`config.mk`:
```
export PLATFORM = ihp-sg13g2
export DESIGN_NAME = cog_ctrx_flat
export DESIGN_NICKNAME = d
export VERILOG_FILES = /design/src/rtl/cog_ctrx_if.sv /design/src/rtl/cog_ctrx.sv /design/src/flat_wrapper.sv
export SDC_FILE = /design/constraint.sdc
export NUM_CORES = 1
export LEC_CHECK = 0
export BUFFER_PORTS_ARGS = -buffer_cell sg13g2_buf_2
export CAP_MARGIN = 20
export CORE_ASPECT_RATIO = 2
export CORE_MARGIN = 20
export CORE_UTILIZATION = 61
export CTS_CLUSTER_DIAMETER = 80
export DETAILED_ROUTE_END_ITERATION = 12
export HOLD_SLACK_MARGIN = 0.15
export PLACE_DENSITY = 0.83
export SLEW_MARGIN = 20
export SYNTH_ARGS = -nofsm -noshare
export SYNTH_HDL_FRONTEND = slang
export SYNTH_SLANG_ARGS = --single-unit
```
`constraint.sdc`:
```
create_clock -name clk_cog -period 3.4 [get_ports clk_cog]
set_clock_uncertainty 0.1 [all_clocks]
set_input_delay 0.68 -clock clk_cog [delete_from_list [all_inputs] [get_ports clk_cog]]
set_output_delay 0.68 -clock clk_cog [all_outputs]
set_load 0.05 [all_outputs]
```
`src/rtl/cog_ctrx_if.sv`:
```
// Register-access and pin bus between the cog ALU and the counter block.
interface cog_ctrx_if #(
    parameter int unsigned CHANNELS = 2,
    parameter int unsigned PHS_W    = 32
);
    localparam int unsigned SW = (CHANNELS > 1) ? $clog2(CHANNELS) : 1;

    logic [SW-1:0]       sel;
    logic                setctr;
    logic                setfrq;
    logic                setphs;
    logic                rdcap;
    logic [31:0]         data;
    logic [31:0]         pin_in;
    logic [PHS_W:0]      phs_q;
    logic [PHS_W-1:0]    cap_q;
    logic [CHANNELS-1:0] cap_flag;
    logic [31:0]         pin_out;

    modport master (
        output sel, setctr, setfrq, setphs, rdcap, data, pin_in,
        input  phs_q, cap_q, cap_flag, pin_out
    );

    modport slave (
        input  sel, setctr, setfrq, setphs, rdcap, data, pin_in,
        output phs_q, cap_q, cap_flag, pin_out
    );
endinterface

```
`src/rtl/cog_ctrx.sv`:
```
// Multi-channel cog counter: NCO/duty/pin-logic/edge accumulate plus input-edge
// capture and period measurement, all in the cog clock domain.
module cog_ctrx #(
    parameter int unsigned CHANNELS = 2,
    parameter int unsigned PHS_W    = 32
) (
    input  logic       clk_cog,
    input  logic       res,
    cog_ctrx_if.slave  bus
);
    localparam int unsigned SW = (CHANNELS > 1) ? $clog2(CHANNELS) : 1;

    logic [4:0]       r_mode [CHANNELS];
    logic [4:0]       r_bpin [CHANNELS];
    logic [4:0]       r_apin [CHANNELS];
    logic [PHS_W-1:0] r_frq  [CHANNELS];
    logic [PHS_W:0]   r_phs  [CHANNELS];
    logic [PHS_W-1:0] r_cap  [CHANNELS];
    logic [1:0]       r_dly  [CHANNELS];
    logic [CHANNELS-1:0] r_flag;

    logic [PHS_W:0]      w_sum [CHANNELS];
    logic [CHANNELS-1:0] w_hit;
    logic [CHANNELS-1:0] w_trig;
    logic [CHANNELS-1:0] w_capt;
    logic [CHANNELS-1:0] w_reload;
    logic [CHANNELS-1:0] w_outa;
    logic [CHANNELS-1:0] w_outb;
    logic [31:0]         w_pins;
    logic [PHS_W:0]      w_phs_q;
    logic [PHS_W-1:0]    w_cap_q;
    logic                w_unused_data;

    // Only a subset of the ctr bits are meaningful.
    assign w_unused_data = ^bus.data;

    // Channel select decode; an out-of-range select matches nothing.
    always_comb begin
        w_hit = '0;
        for (int c = 0; c < int'(CHANNELS); c++) begin
            w_hit[c] = (bus.sel == SW'(c));
        end
    end

    // Per-channel mode decode: trigger, capture, reload and pin drives.
    always_comb begin
        logic [3:0] lut;
        logic       rise;
        logic       fall;
        w_trig   = '0;
        w_capt   = '0;
        w_reload = '0;
        w_outa   = '0;
        w_outb   = '0;
        lut      = '0;
        rise     = 1'b0;
        fall     = 1'b0;
        for (int c = 0; c < int'(CHANNELS); c++) begin
            w_sum[c] = {1'b0, r_phs[c][PHS_W-1:0]} + {1'b0, r_frq[c]};
            lut  = r_mode[c][3:0];
            rise = (r_dly[c] == 2'b01);
            fall = (r_dly[c] == 2'b10);
            if (r_mode[c][4]) begin
                w_trig[c] = lut[r_dly[c]];
            end else begin
                case (r_mode[c][3:0])
                    4'd1: begin w_trig[c] = 1'b1; w_capt[c] = rise; end
                    4'd2: begin w_trig[c] = 1'b1; w_capt[c] = fall; end
                    4'd3: begin
                        w_trig[c]   = 1'b1;
                        w_capt[c]   = rise;
                        w_reload[c] = rise;
                    end
                    4'd4, 4'd5: begin
                        w_trig[c] = 1'b1;
                        w_outa[c] = r_phs[c][PHS_W-1];
                        w_outb[c] = r_mode[c][0] & ~r_phs[c][PHS_W-1];
                    end
                    4'd6, 4'd7: begin
                        w_trig[c] = 1'b1;
                        w_outa[c] = r_phs[c][PHS_W];
                        w_outb[c] = r_mode[c][0] & ~r_phs[c][PHS_W];
                    end
                    4'd8, 4'd9:   w_trig[c] = r_dly[c][0];
                    4'd10, 4'd11: w_trig[c] = rise;
                    4'd12, 4'd13: w_trig[c] = ~r_dly[c][0];
                    4'd14, 4'd15: w_trig[c] = fall;
                    default: ;
                endcase
                if (r_mode[c][3] && r_mode[c][0]) begin
                    w_outb[c] = ~r_dly[c][0];
                end
            end
        end
    end

    // Pin merge and read-back mux.
    always_comb begin
        w_pins  = '0;
        w_phs_q = '0;
        w_cap_q = '0;
        for (int c = 0; c < int'(CHANNELS); c++) begin
            w_pins = w_pins | (32'(w_outb[c]) << r_bpin[c]) | (32'(w_outa[c]) << r_apin[c]);
            if (w_hit[c]) begin
                w_phs_q = r_phs[c];
                w_cap_q = r_cap[c];
            end
        end
    end

    assign bus.pin_out  = w_pins;
    assign bus.phs_q    = w_phs_q;
    assign bus.cap_q    = w_cap_q;
    assign bus.cap_flag = r_flag;

    // Channel state; setphs beats reload beats trig, capture sees the pre-update phs.
    always_ff @(posedge clk_cog) begin
        if (res) begin
            r_flag <= '0;
            for (int c = 0; c < int'(CHANNELS); c++) begin
                r_mode[c] <= '0;
                r_bpin[c] <= '0;
                r_apin[c] <= '0;
                r_frq[c]  <= '0;
                r_phs[c]  <= '0;
                r_cap[c]  <= '0;
                r_dly[c]  <= '0;
            end
        end else begin
            for (int c = 0; c < int'(CHANNELS); c++) begin
                if (w_hit[c] && bus.setctr) begin
                    r_mode[c] <= bus.data[30:26];
                    r_bpin[c] <= bus.data[13:9];
                    r_apin[c] <= bus.data[4:0];
                end
                if (w_hit[c] && bus.setfrq) begin
                    r_frq[c] <= bus.data[PHS_W-1:0];
                end
                if (r_mode[c] != 5'd0) begin
                    r_dly[c][0] <= bus.pin_in[r_apin[c]];
                    r_dly[c][1] <= r_mode[c][4] ? bus.pin_in[r_bpin[c]] : r_dly[c][0];
                end
                if (w_hit[c] && bus.setphs) begin
                    r_phs[c] <= {1'b0, bus.data[PHS_W-1:0]};
                end else if (w_reload[c]) begin
                    r_phs[c] <= {1'b0, r_frq[c]};
                end else if (w_trig[c]) begin
                    r_phs[c] <= w_sum[c];
                end
                if (w_capt[c]) begin
                    r_cap[c]  <= r_phs[c][PHS_W-1:0];
                    r_flag[c] <= 1'b1;
                end else if (w_hit[c] && bus.rdcap) begin
                    r_flag[c] <= 1'b0;
                end
            end
        end
    end
endmodule

```
`src/flat_wrapper.sv`:
```
// flat-port wrapper written by rule: the top's interface ports become plain ports
module cog_ctrx_flat 
#(
    parameter int unsigned CHANNELS = 2,
    parameter int unsigned PHS_W    = 32
)
  (clk_cog, res, bus_sel, bus_setctr, bus_setfrq, bus_setphs, bus_rdcap, bus_data, bus_pin_in, bus_phs_q, bus_cap_q, bus_cap_flag, bus_pin_out);
  cog_ctrx_if #(.CHANNELS(CHANNELS), .PHS_W(PHS_W)) bus_i ();
  input  logic clk_cog;
  input  logic res;
  input wire logic [$bits(bus_i.sel)-1:0] bus_sel;
  input wire logic [$bits(bus_i.setctr)-1:0] bus_setctr;
  input wire logic [$bits(bus_i.setfrq)-1:0] bus_setfrq;
  input wire logic [$bits(bus_i.setphs)-1:0] bus_setphs;
  input wire logic [$bits(bus_i.rdcap)-1:0] bus_rdcap;
  input wire logic [$bits(bus_i.data)-1:0] bus_data;
  input wire logic [$bits(bus_i.pin_in)-1:0] bus_pin_in;
  output wire logic [$bits(bus_i.phs_q)-1:0] bus_phs_q;
  output wire logic [$bits(bus_i.cap_q)-1:0] bus_cap_q;
  output wire logic [$bits(bus_i.cap_flag)-1:0] bus_cap_flag;
  output wire logic [$bits(bus_i.pin_out)-1:0] bus_pin_out;
  assign bus_i.sel = bus_sel;
  assign bus_i.setctr = bus_setctr;
  assign bus_i.setfrq = bus_setfrq;
  assign bus_i.setphs = bus_setphs;
  assign bus_i.rdcap = bus_rdcap;
  assign bus_i.data = bus_data;
  assign bus_i.pin_in = bus_pin_in;
  assign bus_phs_q = bus_i.phs_q;
  assign bus_cap_q = bus_i.cap_q;
  assign bus_cap_flag = bus_i.cap_flag;
  assign bus_pin_out = bus_i.pin_out;
  cog_ctrx #(.CHANNELS(CHANNELS), .PHS_W(PHS_W)) u_core (.clk_cog(clk_cog), .res(res), .bus(bus_i));
endmodule
```
`ihp-sg13g2_excerpts/config.mk`:
```
# From ihp-sg13g2/config.mk (excerpt)
# A value set with ?= is a default, which the design's own settings replace.
export DONT_USE_CELLS += \
sg13g2_lgcp_1 \
sg13g2_sighold \
sg13g2_slgcp_1 \
sg13g2_dfrbp_2
export CORE_MARGIN ?= 17.5
export PLACE_DENSITY ?= 0.65
export MIN_ROUTING_LAYER    ?= Metal2
export MAX_ROUTING_LAYER    ?= Metal5
```
`ihp-sg13g2_excerpts/tech.lef`:
```
# From ihp-sg13g2/lef/sg13g2_tech.lef (excerpt)
LAYER Metal2
  TYPE ROUTING ;
  DIRECTION VERTICAL ;
  PITCH 0.48 ;
  WIDTH 0.20 ;
END Metal2
LAYER Metal3
  TYPE ROUTING ;
  DIRECTION HORIZONTAL ;
  PITCH 0.42 ;
  WIDTH 0.20 ;
END Metal3
LAYER Metal4
  TYPE ROUTING ;
  DIRECTION VERTICAL ;
  PITCH 0.48 ;
  WIDTH 0.20 ;
END Metal4
LAYER Metal5
  TYPE ROUTING ;
  DIRECTION HORIZONTAL ;
  PITCH 0.42 ;
  WIDTH 0.20 ;
END Metal5
# From ihp-sg13g2/lef/sg13g2_stdcell.lef (excerpt)
SITE CoreSite
  CLASS CORE ;
  SIZE 0.48 BY 3.78 ;
END CoreSite
```
`ihp-sg13g2_excerpts/setRC.tcl`:
```
# From ihp-sg13g2/setRC.tcl (excerpt)
# Resistance in kohm and capacitance in pF, per um of wire. Final timing uses extracted values instead.
set_layer_rc -layer Metal2 -resistance 2.53519E-03 -capacitance 1.69121E-04
set_layer_rc -layer Metal3 -resistance 1.54329E-03 -capacitance 1.82832E-04
set_layer_rc -layer Metal4 -resistance 6.31424E-04 -capacitance 1.66454E-04
set_layer_rc -layer Metal5 -resistance 6.84051E-04 -capacitance 8.57431E-05
set_wire_rc -signal -resistance 2.07259E-03 -capacitance 1.73072E-04
set_wire_rc -clock -resistance 2.48603E-03 -capacitance 1.44812E-04
```
`ihp-sg13g2_excerpts/cells.lib`:
```
/* Parts of the Liberty data used for synthesis and timing (excerpt, values as in the source).
   Cells: for some kinds of gate, the type with the most instances after synthesis (run 1). Some
   cells of the worst setup path after layout (run 1) are included. Delay tables are given for some
   arcs of that path, cut to the rows and columns near its slews and loads. Where several tables fit
   an arc's edges, the slowest sets its delay; tables that set no delay on this path are left out.
   Everything else is left out. */
/* ihp-sg13g2/lib/sg13g2_stdcell_typ_1p20V_25C.lib */
library (sg13g2_stdcell_typ_1p20V_25C) {
  delay_model : table_lookup;
  capacitive_load_unit (1,pf);
  leakage_power_unit : "1pW";
  time_unit : "1ns";
  voltage_unit : "1V";
  nom_temperature : 25;
  nom_voltage : 1.2;
  operating_conditions (sg13g2_stdcell_typ_1p20V_25C) {
    process : 1;
    temperature : 25;
    voltage : 1.2;
  }
  lu_table_template (TIMING_DELAY_7x7ds1) {
    variable_1 : input_net_transition;
    variable_2 : total_output_net_capacitance;
  }
  cell (sg13g2_a221oi_1) {
    area : 14.5152;
    pin (Y) {
      direction : "output";
      function : "!((A1*A2)+(B1*B2)+C1)";
      timing () {
        related_pin : "A1";
        timing_sense : negative_unate;
        timing_type : combinational;
        when : "(A2 * B1 * !B2 * !C1)";
        cell_rise (TIMING_DELAY_7x7ds1) {
          index_1 ("0.0966, 0.174, 0.3294");
          index_2 ("0.001, 0.0234");
          values ( \
            "0.135137, 0.3378", \
            "0.154811, 0.360753", \
            "0.183059, 0.401952" \
          );
        }
      }
    }
    pin (A1) {
      direction : "input";
      capacitance : 0.00296655;
    }
    pin (A2) {
      direction : "input";
      capacitance : 0.00300247;
    }
    pin (B1) {
      direction : "input";
      capacitance : 0.00292453;
    }
    pin (B2) {
      direction : "input";
      capacitance : 0.00302059;
    }
    pin (C1) {
      direction : "input";
      capacitance : 0.0028559;
    }
  }
  cell (sg13g2_a22oi_1) {
    area : 10.8486;
    pin (Y) {
      direction : "output";
      function : "!((A1*A2)+(B1*B2))";
      timing () {
        related_pin : "A2";
        timing_sense : negative_unate;
        timing_type : combinational;
        when : "(A1 * B1)";
        cell_rise (TIMING_DELAY_7x7ds1) {
          index_1 ("0.0186, 0.0966, 0.174");
          index_2 ("0.001, 0.0234");
          values ( \
            "0.0613914, 0.19217", \
            "0.0914372, 0.225951", \
            "0.110246, 0.254308" \
          );
        }
      }
    }
    pin (A1) {
      direction : "input";
      capacitance : 0.00310361;
    }
    pin (A2) {
      direction : "input";
      capacitance : 0.00309569;
    }
    pin (B1) {
      direction : "input";
      capacitance : 0.00303787;
    }
    pin (B2) {
      direction : "input";
      capacitance : 0.00301539;
    }
  }
  cell (sg13g2_buf_1) {
    area : 7.2576;
    cell_leakage_power : 110.317;
    pin (X) {
      direction : "output";
      function : "A";
    }
    pin (A) {
      direction : "input";
      capacitance : 0.00226339;
    }
  }
  cell (sg13g2_dfrbpq_1) {
    area : 48.9888;
    cell_leakage_power : 510.516;
    pin (Q) {
      direction : "output";
      function : "IQ";
      timing () {
        related_pin : "CLK";
        timing_sense : non_unate;
        timing_type : rising_edge;
        cell_rise (TIMING_DELAY_7x7ds1) {
          index_1 ("0.0186, 0.0966");
          index_2 ("0.001, 0.0234, 0.039");
          values ( \
            "0.156312, 0.221556, 0.264872", \
            "0.193883, 0.259702, 0.303134" \
          );
        }
      }
    }
    pin (CLK) {
      direction : "input";
      capacitance : 0.00276968;
    }
    pin (D) {
      direction : "input";
      capacitance : 0.00141962;
    }
    pin (RESET_B) {
      direction : "input";
      capacitance : 0.00508666;
    }
    ff (IQ,IQN) {
      clear : "RESET_B'";
      clocked_on : "CLK";
      next_state : "D";
    }
  }
  cell (sg13g2_nand2_1) {
    area : 7.2576;
    cell_leakage_power : 81.2456;
    pin (Y) {
      direction : "output";
      function : "!(A*B)";
    }
    pin (A) {
      direction : "input";
      capacitance : 0.00288593;
    }
    pin (B) {
      direction : "input";
      capacitance : 0.00297812;
    }
  }
  cell (sg13g2_nor3_2) {
    area : 16.3296;
    pin (Y) {
      direction : "output";
      function : "!(A+B+C)";
      timing () {
        related_pin : "A";
        timing_sense : negative_unate;
        timing_type : combinational;
        cell_fall (TIMING_DELAY_7x7ds1) {
          index_1 ("0.174, 0.3294, 0.6408");
          index_2 ("0.001, 0.0468");
          values ( \
            "0.0743555, 0.164919", \
            "0.0987933, 0.220839", \
            "0.131998, 0.302776" \
          );
        }
      }
    }
    pin (A) {
      direction : "input";
      capacitance : 0.00575969;
    }
    pin (B) {
      direction : "input";
      capacitance : 0.0057518;
    }
    pin (C) {
      direction : "input";
      capacitance : 0.00557185;
    }
  }
  cell (sg13g2_o21ai_1) {
    area : 9.072;
    cell_leakage_power : 126.64;
    pin (Y) {
      direction : "output";
      function : "!((A1+A2)*B1)";
      timing () {
        related_pin : "A2";
        timing_sense : negative_unate;
        timing_type : combinational;
        cell_rise (TIMING_DELAY_7x7ds1) {
          index_1 ("0.0966, 0.174");
          index_2 ("0.001, 0.0234");
          values ( \
            "0.0878974, 0.251992", \
            "0.108542, 0.286795" \
          );
        }
      }
    }
    pin (A1) {
      direction : "input";
      capacitance : 0.00337155;
    }
    pin (A2) {
      direction : "input";
      capacitance : 0.0033406;
    }
    pin (B1) {
      direction : "input";
      capacitance : 0.00320963;
    }
  }
  cell (sg13g2_or2_1) {
    area : 9.072;
    pin (X) {
      direction : "output";
      function : "(A+B)";
      timing () {
        related_pin : "B";
        timing_sense : positive_unate;
        timing_type : combinational;
        cell_fall (TIMING_DELAY_7x7ds1) {
          index_1 ("0.0186, 0.0966");
          index_2 ("0.001, 0.0234, 0.039");
          values ( \
            "0.0860163, 0.150795, 0.186651", \
            "0.117977, 0.183621, 0.219802" \
          );
        }
      }
    }
    pin (A) {
      direction : "input";
      capacitance : 0.00246875;
    }
    pin (B) {
      direction : "input";
      capacitance : 0.00229712;
    }
  }
  cell (sg13g2_xnor2_1) {
    area : 14.5152;
    pin (Y) {
      direction : "output";
      function : "!(A^B)";
      timing () {
        related_pin : "B";
        timing_sense : positive_unate;
        timing_type : combinational;
        when : "A";
        cell_fall (TIMING_DELAY_7x7ds1) {
          index_1 ("0.0186, 0.0966");
          index_2 ("0.001, 0.0234");
          values ( \
            "0.0719399, 0.16319", \
            "0.103958, 0.197621" \
          );
        }
      }
    }
    pin (A) {
      direction : "input";
      capacitance : 0.00562179;
    }
    pin (B) {
      direction : "input";
      capacitance : 0.00508831;
    }
  }
}
```
### The excerpt's cells in the synthesized netlist (run 1)

Cells by type:

| cell type | number | total area (µm²) |
|---|---|---|
| nand2_1 | 346 | 2511.1 |
| buf_1 | 324 | 2351.5 |
| dfrbpq_1 | 230 | 11267.4 |
| o21ai_1 | 210 | 1905.1 |
| a22oi_1 | 119 | 1291.0 |
| a221oi_1 | 70 | 1016.1 |
| xnor2_1 | 51 | 740.3 |
| or2_1 | 20 | 181.4 |
| nor3_2 | 3 | 49.0 |
| types not in the excerpt (23) | 914 | 9701.6 |
| total | 2287 | 31014.5 |

### Slew, load and delay along the final worst setup path (run 1)

Extracted parasitics: loads include the wires, and delays are computed at the effective capacitance, not at the whole load.

| start of the path | value |
|---|---|
| path kind | register to register |
| clock arrival at the launching flip-flop | 0.2595 ns |

Arc by arc:

| cell type | arc | edges | input wire delay (ns) | input slew (ns) | fanout | output load (pF) | arc delay (ns) |
|---|---|---|---|---|---|---|---|
| dfrbpq_1 | CLK->Q | rise->rise | 0.0000 | 0.0244 | 6 | 0.0314 | 0.2464 |
| a22oi_1 | A1->Y | rise->fall | 0.0004 | 0.1329 | 1 | 0.0050 | 0.1061 |
| or2_1 | B->X | fall->fall | 0.0000 | 0.0727 | 4 | 0.0319 | 0.1927 |
| a221oi_1 | B2->Y | fall->rise | 0.0011 | 0.1103 | 3 | 0.0169 | 0.2832 |
| a21o_1 | A1->X | rise->rise | 0.0005 | 0.2690 | 4 | 0.0196 | 0.2251 |
| a21o_1 | A1->X | rise->rise | 0.0003 | 0.0938 | 7 | 0.0508 | 0.2611 |
| a21o_1 | A1->X | rise->rise | 0.0035 | 0.2128 | 6 | 0.0259 | 0.2307 |
| a221oi_1 | B2->Y | rise->fall | 0.0004 | 0.1153 | 5 | 0.0195 | 0.1717 |
| o21ai_1 | A2->Y | fall->rise | 0.0002 | 0.1639 | 2 | 0.0115 | 0.1886 |
| a221oi_1 | B1->Y | rise->fall | 0.0001 | 0.1587 | 1 | 0.0064 | 0.1223 |
| a221oi_1 | A1->Y | fall->rise | 0.0001 | 0.1028 | 1 | 0.0118 | 0.2348 |
| nor3_2 | A->Y | rise->fall | 0.0002 | 0.2090 | 3 | 0.0150 | 0.1096 |
| xnor2_1 | B->Y | fall->fall | 0.0002 | 0.0713 | 2 | 0.0079 | 0.1223 |
| a21o_1 | A1->X | fall->fall | 0.0000 | 0.0676 | 1 | 0.0047 | 0.1214 |
| a22oi_1 | A2->Y | fall->rise | 0.0000 | 0.0348 | 1 | 0.0033 | 0.0813 |

| end of the path | value |
|---|---|
| data arrival time | 2.9639 ns |
| required time | 3.4236 ns |
| path slack | 0.4596 ns |

==> flow_metrics.py, run 1 <==
metrics = {
    "global_routing": {
        "grt.overflow.total": 0,
        "grt_usage": 0.1489,
        "grt_max_degree": 9,
        "grt_pass1_wl_mm": 120.3,
        "antenna_found_initial": 0,
        "first_global_vias": 15810,
    },
    "power_and_ir_drop": {
        "p_leak_nw": 1136,
        "ir_worst_vdd_uv": 4184,
        "sw_frac_of_total": 0.2238,
        "pwr-share-clk": 0.340,
        "powerDensity_nw_per_um2": 223.5,
        "p_int_w": 0.006006,
        "pwr-share-seq": 0.525,
        "switchingPower_w": 0.001732,
        "p_comb_frac": 0.135,
    },
    "cts": {
        "clock-root-buffer": "buf_16",
        "cts-resized-gates": 0,
        "clock_tree.buffer_depth": 3,
        "ctsHoldBuffers": 0,
        "cts.sink_count": 230,
        "insertion_delay_ns": 0.26,
        "cts_tree": "done",
        "post-cts-setup-buffers": 0,
        "htreeDepth": 3,
        "clkTransAtPathRegs_ns": 0.02,
        "numCtsBuffers": 38,
    },
    "placement": {
        "port_buffers": 169,
        "place_hpwl_mm": 65.69,
        "pre_cts_ws_ns": 0.5339,
        "place_congestion": 0.5583,
    },
    "cells_and_area": {
        "layout_commonest_cell": "nand2_1",
        "nNetsFinal": 2604,
        "syn2layout_area_growth_pct": 11.61,
        "layout_common_cells": "346 x nand2_1, 230 x dfrbpq_1, 230 x tiehi",
        "antenna_cells": 0,
        "drive_above_1_share": 0.08757,
    },
    "logic_synthesis": {
        "synthCells": 2287,
        "synth_area_per_cell_um2": 13.56,
        "yosysSeqAreaShare": 0.3633,
        "synth_seq_cells": 230,
        "synth_area_um2": 31020,
        "ys_types": 32,
        "yosysWarnings": 1,
    },
    "drt": {
        "avgRoutedWirePerCell_um": 32.29,
        "ant_nets": 0,
        "firstDrtPassIters": 7,
        "drt-vias-per-instance": 7.024,
        "routed_wl_mm": 81.86,
        "vias": 17810,
        "drc": 0,
        "drtIter0Drc": 1937,
    },
    "timing": {
        "drv_fanout": 0,
        "fmax_ghz": 0.3401,
        "setup_slack_ns": 0.4596,
        "period_minus_slack_ns": 2.940,
        "rsz0062_at_grt": "false",
        "final_max_slew_viol_count": 0,
        "fin_crit_sh": 0.8648,
        "timing.final.hold_violations": 0,
        "finalSetupViolCount": 0,
        "relSlewSlack": 0.6661,
        "tns_ns": 0,
        "timing.hold.ws_ns": 0.1977,
        "tightest_slew_ns": 0.8372,
    },
    "worst_setup_path": {
        "critPathMaxFanout": 7,
        "path_class": "flop to flop",
        "crit_family": "compound AO/OA/AOI/OAI gates",
        "start_kind": "flop",
        "critPathMaxStageDelay_ns": 0.28,
        "cp.required_ns": 3.42,
        "path_cells": "a22oi_1 > or2_1 > a221oi_1 > a21o_1 > a21o_1 > a21o_1 > a221oi_1 > o21ai_1 > a221oi_1 > a221oi_1 > nor3_2 > xnor2_1 > a21o_1 > a22oi_1",
        "crit_buf_inv": 0,
        "endpoint_kind": "flop",
        "cpMaxStageDelayCell": "a221oi_1",
        "crit_arrival_ns": 2.96,
    },
    "hold_path": {
        "hold_class": "flop to flop",
    },
    "die": {
        "nWellTaps": 0,
        "num_io_pins": 170,
        "start_util": 0.6223,
        "die_area_um2": 71590,
        "die_w_um": 199.5,
        "rows": 83,
        "die_h_um": 358.9,
        "core_area_um2": 49850,
    },
    "flow_run": {
        "drv_cap": 0,
    },
    "run_status": {
        "status": "complete, no violations",
    },
}
==> through the flow <==
step / instances / util / power [W] / area [um^2]
floorplan: 2516 / - / 0.004795 / 32680
global placement: 2493 / 0.6571 / 0.005066 / 32750
detailed placement: 2493 / 0.6571 / 0.005103 / 32750
CTS: 2535 / 0.6945 / 0.007704 / 34620
global route: 2535 / 0.6945 / 0.007931 / 34620
finish: 2535 / 0.6945 / 0.007739 / 34620
==> Yosys cell counts <==
cell        n  area, um^2
or2_1      20       181.4
nor4_1      6       65.32
nor3_1     56       508.0
nand4_1    11       119.8
buf_2      13       117.9
a221oi_1   70        1016
buf_4       8       116.1
nor2_1    171        1241
a22oi_1   119        1291
or3_1       2       25.40
nor3_2      3       48.99
o21ai_1   210        1905
or4_1       1       14.52
nor2b_1    29       263.1
and4_1      8       116.1
nand2b_1   32       290.3
nand2_1   346        2511
mux4_1     40        1524
and2_1     23       208.7
tiehi       1       7.258
nor2_2      3       32.66
xnor2_1    51       740.3
and3_1     12       152.4
xor2_1     16       232.2
inv_1     138       751.2
buf_1     324        2351
nand3b_1    6       76.20
nand3_1    21       190.5
dfrbpq_1  230       11270
a21o_1     43       546.1
mux2_1     68        1234
a21oi_1   206        1869
==> tightest hold or removal path, cell delays in order, from the launching register on <==
cell	delay (ns)
dfrbpq_1	0.17
nand2_1	0.03
a21oi_1	0.05
==> metal layers <==
metal   vias to the layer above  GRT usage  routed length [um]
Metal2                     8117     0.4093               39990
Metal1                     8242          -                   -
Metal5                        -          0                 110
Metal3                     1418     0.1727               28000
Metal4                       28    0.04481               13760
==> cell type report <==
class	instances	area, um^2
Multi-Input combinational cell	1573	16410
Fill cell	2440	15230
Sequential cell	230	11270
Timing Repair Buffer	322	2658
Clock buffer	41	1860
Tie cell	230	1669
Inverter	138	751.2
Clock inverter	1	7.258
==> final timing paths <==
kind              depth (start not counted)  slack, ns                           endpoint                              start
setup reg to reg                         14       0.46      u_core.r_phs[1][31]$_DFFE_PP_       u_core.r_phs[1][1]$_DFFE_PP_
hold / removal                            2       0.20  u_core.r_cap[0][56]$_SDFFCE_PN0P_  u_core.r_cap[0][56]$_SDFFCE_PN0P_
hold reg to reg                           2       0.20  u_core.r_cap[0][56]$_SDFFCE_PN0P_  u_core.r_cap[0][56]$_SDFFCE_PN0P_
setup / recovery                         14       0.46      u_core.r_phs[1][31]$_DFFE_PP_       u_core.r_phs[1][1]$_DFFE_PP_
==> flip-flops by register name, summed over array words and instances, names as in the netlist <==
name and flops:
u_core.r_phs 66, u_core.r_cap 64, u_core.r_frq 64, u_core.r_apin 10, u_core.r_bpin 10, u_core.r_mode 10
u_core.r_dly 4, u_core.bus.cap_flag 2
==> logic make-up (layout without fill, tap and decap cells) <==
family,count (synthesis),count (layout),share of synthesized area
XOR/XNOR,67,67,0.03136
buffers and inverters,483,502,0.1076
AND/OR/NAND/NOR,750,750,0.1949
flip-flops,230,230,0.3633
multiplexers,108,108,0.08892
AO/OA/AOI/OAI,648,648,0.2137
other,1,230,0.0002340
==> power by group through the flow <==
stage / combinational, W / sequential, W / clock (W)
6_report: 0.00105 / 0.00406 / 0.00263
5_1_grt: 0.00113 / 0.00408 / 0.00272
4_1_cts: 0.00102 / 0.00406 / 0.00262
3_5_place_dp: 0.00102 / 0.00409 / 0
3_3_place_gp: 0.000987 / 0.00408 / 0
2_1_floorplan: 0.000874 / 0.00392 / 0
Note: power is estimated with default switching activity, not from simulation.
==> run 2, diff against run 1 <==
- REMOVE_ABC_BUFFERS: default -> 1
==> run 2 against run 1 <==
Against the previous run:
- global-route usage fell by 0.31 points
- clock power hardly changed
- sequential power is essentially flat
- worst hold slack lost 0.0036 ns
- count of clock-buffer cells in the layout unchanged
- largest cell class unchanged
- critical path depth did not move
- combinational power about the same
- cell area is essentially flat
- fmax rose by 0.61%
- non-clock buffer count fell by 2
- flip-flop and latch count stayed put
==> flow_metrics.py, run 2 (same netlist as run 1, synthesis figures left out) <==
metrics = {
    "hold_path": {
        "hold_class": "flop to flop",
    },
    "cells_and_area": {
        "nNetsFinal": 2602,
        "top_register": "u_core.r_phs",
        "layout.cell_area.non_filler_um2": 34600,
        "drive_above_1_share": 0.08804,
        "layout_common_cells": "346 x nand2_1, 230 x dfrbpq_1, 230 x tiehi",
        "layout_commonest_cell": "nand2_1",
        "largest_reg_flops": 66,
        "antenna_cells": 0,
        "reg_top3": "u_core.r_phs x66, u_core.r_cap x64, u_core.r_frq x64",
        "syn2layout_area_growth_pct": 11.55,
    },
    "global_routing": {
        "grt_pass1_wl_mm": 118.3,
        "antenna_found_initial": 0,
        "first_global_vias": 15660,
        "grt.overflow.total": 0,
        "grt_max_degree": 9,
        "grt_usage": 0.1459,
    },
    "die": {
        "num_io_pins": 170,
        "die_area_um2": 71590,
        "die_w_um": 199.5,
        "nWellTaps": 0,
        "core_area_um2": 49850,
        "die_h_um": 358.9,
        "start_util": 0.6223,
        "rows": 83,
    },
    "cts": {
        "clock-root-buffer": "buf_16",
        "cts-resized-gates": 0,
        "ctsHoldBuffers": 0,
        "cts_tree": "done",
        "cts.sink_count": 230,
        "numCtsBuffers": 38,
        "post-cts-setup-buffers": 0,
        "clock_tree.buffer_depth": 3,
        "clkTransAtPathRegs_ns": 0.02,
        "htreeDepth": 3,
        "insertion_delay_ns": 0.26,
    },
    "power_and_ir_drop": {
        "fin_total_pwr_w": 0.007740,
        "powerDensity_nw_per_um2": 223.7,
        "ir_worst_vdd_uv": 5918,
        "p_leak_nw": 1142,
    },
    "drt": {
        "vias": 17590,
        "ant_nets": 0,
        "drt-vias-per-instance": 6.944,
        "routed_wl_mm": 80.51,
        "avgRoutedWirePerCell_um": 31.78,
        "drtIter0Drc": 1759,
        "drc": 0,
        "firstDrtPassIters": 5,
    },
    "placement": {
        "place_area_um2": 32740,
        "place_hpwl_mm": 63.80,
        "port_buffers": 169,
        "place_congestion": 0.5382,
    },
    "timing": {
        "final_max_slew_viol_count": 0,
        "fmax_ghz": 0.3422,
        "drv_fanout": 0,
        "tightest_slew_ns": 0.6300,
        "finalSetupViolCount": 0,
        "tns_ns": 0,
        "fin_crit_sh": 0.8596,
        "timing.final.hold_violations": 0,
        "timing.hold.ws_ns": 0.1941,
        "period_minus_slack_ns": 2.923,
        "relSlewSlack": 0.7487,
        "rsz0062_at_grt": "false",
    },
    "worst_setup_path": {
        "critPathMaxFanout": 7,
        "start_kind": "flop",
        "endpoint_kind": "flop",
        "cp.required_ns": 3.43,
        "r2r_setup_slack_ns": 0.48,
        "crit_arrival_ns": 2.95,
        "path_class": "flop to flop",
    },
    "flow_run": {
        "drv_cap": 0,
    },
    "run_status": {
        "status": "complete, no violations",
    },
}
-- run 2: per-layer routing --
layer   routed length [um]  track usage  up-vias  part of all wire
Metal4               11770      0.03717       21              0.15
Metal3               28990       0.1782     1283              0.36
Metal5                 166            0        -            0.0021
Metal1                   -            -     8231                 -
Metal2               39580       0.3961     8055              0.49
-- run 2: worst paths after layout --
path	start	cells past startpoint	endpoint
max	u_core.r_phs[1][1]$_DFFE_PP_	14	u_core.r_phs[1][31]$_DFFE_PP_
max reg2reg	u_core.r_phs[1][1]$_DFFE_PP_	14	u_core.r_phs[1][31]$_DFFE_PP_
min	u_core.r_cap[0][2]$_SDFFCE_PN0P_	2	u_core.r_cap[0][2]$_SDFFCE_PN0P_
min reg2reg	u_core.r_cap[0][2]$_SDFFCE_PN0P_	2	u_core.r_cap[0][2]$_SDFFCE_PN0P_
-- run 2: power by group --
group | internal (W) | switching [W] | total (W)
Clock | 0.00176 | 0.000883 | 0.00264
Sequential | 0.00388 | 0.000175 | 0.00405
Combinational | 0.000371 | 0.000677 | 0.00105
Total | 0.00600 | 0.00173 | 0.00774
-- run 2: worst max-delay path, cell delays in order (launching register included) --
cell and delay, ns:
dfrbpq_1 0.23, a22oi_1 0.10, or2_1 0.18, a221oi_1 0.28
a21o_1 0.26, a21o_1 0.28, a21o_1 0.23, a221oi_1 0.20
o21ai_1 0.19, a221oi_1 0.11, a221oi_1 0.20, nor3_2 0.10
xnor2_1 0.12, a21o_1 0.12, a22oi_1 0.08
-- run 2: area by class of cell --
cell class	count	area [um^2]
Multi-Input combinational cell	1573	16410
Fill cell	2421	15240
Sequential cell	230	11270
Timing Repair Buffer	320	2640
Clock buffer	41	1860
Tie cell	230	1669
Inverter	138	751.2
Clock inverter	1	7.258
-- run 2: metrics by stage --
| step | util | setup WS (ns) | cells |
|---|---|---|---|
| 6_report | 0.6942 | 0.4773 | 2533 |
| 5_1_grt | 0.6942 | 0.2809 | 2533 |
| 4_1_cts | 0.6942 | 0.5137 | 2533 |
| 3_5_place_dp | 0.6567 | 0.5427 | 2491 |
| 3_3_place_gp | 0.6567 | 0.6713 | 2491 |
| 2_1_floorplan | - | 0.5552 | 2171 |
==> run 3, diff against run 2 <==
- BUFFER_PORTS_ARGS: -buffer_cell sg13g2_buf_2 -> default
- DONT_BUFFER_PORTS: default -> 1
- GPL_TIMING_DRIVEN: default -> 0
- PLACE_DENSITY: 0.83 -> 0.79
==> run 3 against run 2 <==
Against the previous run:
- combinational power shrank 10%
- die area is the same
- sequential share of layout area grew 1.6 points
- cell area shrank 4.7%
- via count shrank 3.1%
- count of clock-buffer cells in the layout is the same
- first-iteration DRC count grew 1.3%
- fmax shrank 8.5%
- register-to-register slack lost 0.27 ns
- critical path depth is the same
- critical endpoint is now u_core.r_phs[1][25]$_DFFE_PP_
==> flow_metrics.py, run 3 (same netlist as run 1, synthesis figures left out) <==
metrics = {
    "run_status": {
        "status": "complete, no violations",
    },
    "power_and_ir_drop": {
        "switchingPower_w": 0.001672,
        "pwr-share-clk": 0.345,
        "fin_total_pwr_w": 0.007626,
        "ir_worst_vdd_uv": 6647,
        "p_leak_nw": 1204,
        "pwr-share-seq": 0.531,
        "powerDensity_nw_per_um2": 231.1,
        "p_comb_frac": 0.124,
        "sw_frac_of_total": 0.2192,
        "p_int_w": 0.005953,
    },
    "drt": {
        "drt-vias-per-instance": 7.249,
        "drc": 0,
        "vias": 17040,
        "firstDrtPassIters": 5,
        "avgRoutedWirePerCell_um": 34.52,
        "drtIter0Drc": 1781,
        "ant_nets": 0,
        "routed_wl_mm": 81.16,
    },
    "timing": {
        "relSlewSlack": 0.7333,
        "fmax_ghz": 0.3132,
        "timing.final.hold_violations": 0,
        "tns_ns": 0,
        "rsz0062_at_grt": "false",
        "finalSetupViolCount": 0,
        "period_minus_slack_ns": 3.193,
        "drv_fanout": 0,
        "tightest_slew_ns": 0.6687,
        "fin_crit_sh": 0.9391,
        "final_max_slew_viol_count": 0,
    },
    "placement": {
        "place_hpwl_mm": 62.87,
        "place_congestion": 0.5189,
        "placed_cells": 2308,
        "port_buffers": 0,
    },
    "cells_and_area": {
        "n_fill_cell": 2546,
        "reg_top3": "u_core.r_phs x66, u_core.r_cap x64, u_core.r_frq x64",
        "final_util": 0.6619,
        "layout_commonest_cell": "nand2_1",
        "multiInputGateArea_um2": 16430,
        "layout_common_cells": "345 x nand2_1, 230 x dfrbpq_1, 230 x tiehi",
        "stdcell_count": 2351,
        "top_register": "u_core.r_phs",
        "largest_reg_flops": 66,
        "antenna_cells": 0,
        "nNetsFinal": 2420,
        "syn2layout_area_growth_pct": 6.358,
        "register_area_um2": 11270,
        "drive_above_1_share": 0.02339,
    },
    "global_routing": {
        "grt_max_degree": 110,
        "antenna_found_initial": 0,
        "grt.overflow.total": 0,
        "grt_pass1_wl_mm": 118.0,
        "first_global_vias": 14810,
        "grt_most_used_layer": "Metal2",
        "grt_usage": 0.1476,
        "metal2_usage": 0.4024,
        "grt_use_metal4": 0.02718,
        "metal3_usage": 0.1873,
    },
    "die": {
        "nWellTaps": 0,
        "die_h_um": 358.9,
        "num_io_pins": 170,
        "die_area_um2": 71590,
        "die_w_um": 199.5,
        "core_area_um2": 49850,
        "rows": 83,
        "start_util": 0.6223,
    },
    "cts": {
        "clock_tree.buffer_depth": 3,
        "numCtsBuffers": 38,
        "clock-root-buffer": "buf_16",
        "htreeDepth": 3,
        "ctsHoldBuffers": 0,
        "cts.sink_count": 230,
        "cts_tree": "done",
        "insertion_delay_ns": 0.26,
        "clkTransAtPathRegs_ns": 0.02,
    },
    "worst_setup_path": {
        "start_kind": "flop",
        "r2r_setup_slack_ns": 0.21,
        "reg2reg_depth": 14,
        "critical_path.reg2reg.endpoint": "u_core.r_phs[1][25]$_DFFE_PP_",
        "cp.required_ns": 3.43,
        "path_class": "flop to flop",
        "reg2reg_from": "u_core.r_mode[0][5]$_DFFE_PP_",
        "crit_arrival_ns": 3.22,
        "critPathMaxFanout": 8,
        "endpoint_kind": "flop",
    },
    "hold_path": {
        "whs_path_depth": 2,
        "holdCritStartpoint": "u_core.r_cap[0][9]$_SDFFCE_PN0P_",
        "hold_class": "flop to flop",
        "min_to": "u_core.r_cap[0][9]$_SDFFCE_PN0P_",
    },
    "flow_run": {
        "drv_cap": 0,
    },
}
## run 3: what timing repair did
action,CTS,global route
endpoints found under the setup margin,15,33
pin swaps,1,0
gates resized for setup,0,6
setup buffers,2,0
cloned,0,0
## run 3: cell type report
cell class              count  area share
repair buffers            138     0.03041
tie cells                 230     0.05060
clock buffers              41     0.05637
multi-input cells        1573      0.4980
flip-flops and latches    230      0.3415
inverters                 138     0.02282
clock inverters             1   0.0002200
## run 3: critical path: stages, from the launching register on
cell	delay, ns
dfrbpq_1	0.17
buf_1	0.15
nor2_1	0.21
a22oi_1	0.14
o21ai_1	0.16
buf_1	0.28
buf_1	0.30
nor2_2	0.19
buf_1	0.28
nor3_1	0.14
buf_1	0.23
buf_1	0.28
a21o_1	0.20
o21ai_1	0.09
a21oi_1	0.12
## run 3: metal layers
layer	vias up	wire length, um
Metal5	-	171
Metal1	7862	-
Metal4	30	11510
Metal2	7842	39280
Metal3	1308	30190
## run 3: how the worst max path moves through the flow
| stage | slack (ns) | start | cells after the start | end |
|---|---|---|---|---|
| finish | 0.21 | u_core.r_mode[0][5]$_DFFE_PP_ | 14 | u_core.r_phs[1][25]$_DFFE_PP_ |
| global route | 0.03 | u_core.r_mode[0][6]$_DFFE_PP_ | 15 | u_core.r_phs[1][25]$_DFFE_PP_ |
| CTS | 0.03 | bus_sel | 11 | u_core.r_phs[0][26]$_SDFFCE_PN0P_ |
| detailed placement | -0.28 | bus_sel | 11 | u_core.r_phs[0][26]$_SDFFCE_PN0P_ |
| global placement | -1.54 | bus_sel | 9 | u_core.r_phs[0][29]$_SDFFCE_PN0P_ |
| floorplan | 0.56 | bus_sel | 9 | u_core.r_phs[0][29]$_SDFFCE_PN0P_ |
## run 3: stage by stage
stage / hold slack [ns] / worst slack [ns] / area [um^2]
after global placement: 0.1843 / -1.543 / 30100
after global routing: 0.2102 / 0.03176 / 32990
after detailed placement: 0.1897 / -0.2788 / 31090
after CTS: 0.1962 / 0.02861 / 32970
after floorplan: 0.1708 / 0.5552 / 30100
final: 0.1914 / 0.2069 / 32990
## run 3: power by group through the flow
| stage | Clock, W | Combinational (W) | Sequential [W] |
|---|---|---|---|
| 2_1_floorplan | 0 | 0.000646 | 0.00403 |
| 3_3_place_gp | 0 | 0.000818 | 0.00409 |
| 3_5_place_dp | 0 | 0.000917 | 0.00407 |
| 4_1_cts | 0.00263 | 0.000925 | 0.00404 |
| 5_1_grt | 0.00272 | 0.00102 | 0.00407 |
| 6_report | 0.00263 | 0.000944 | 0.00405 |
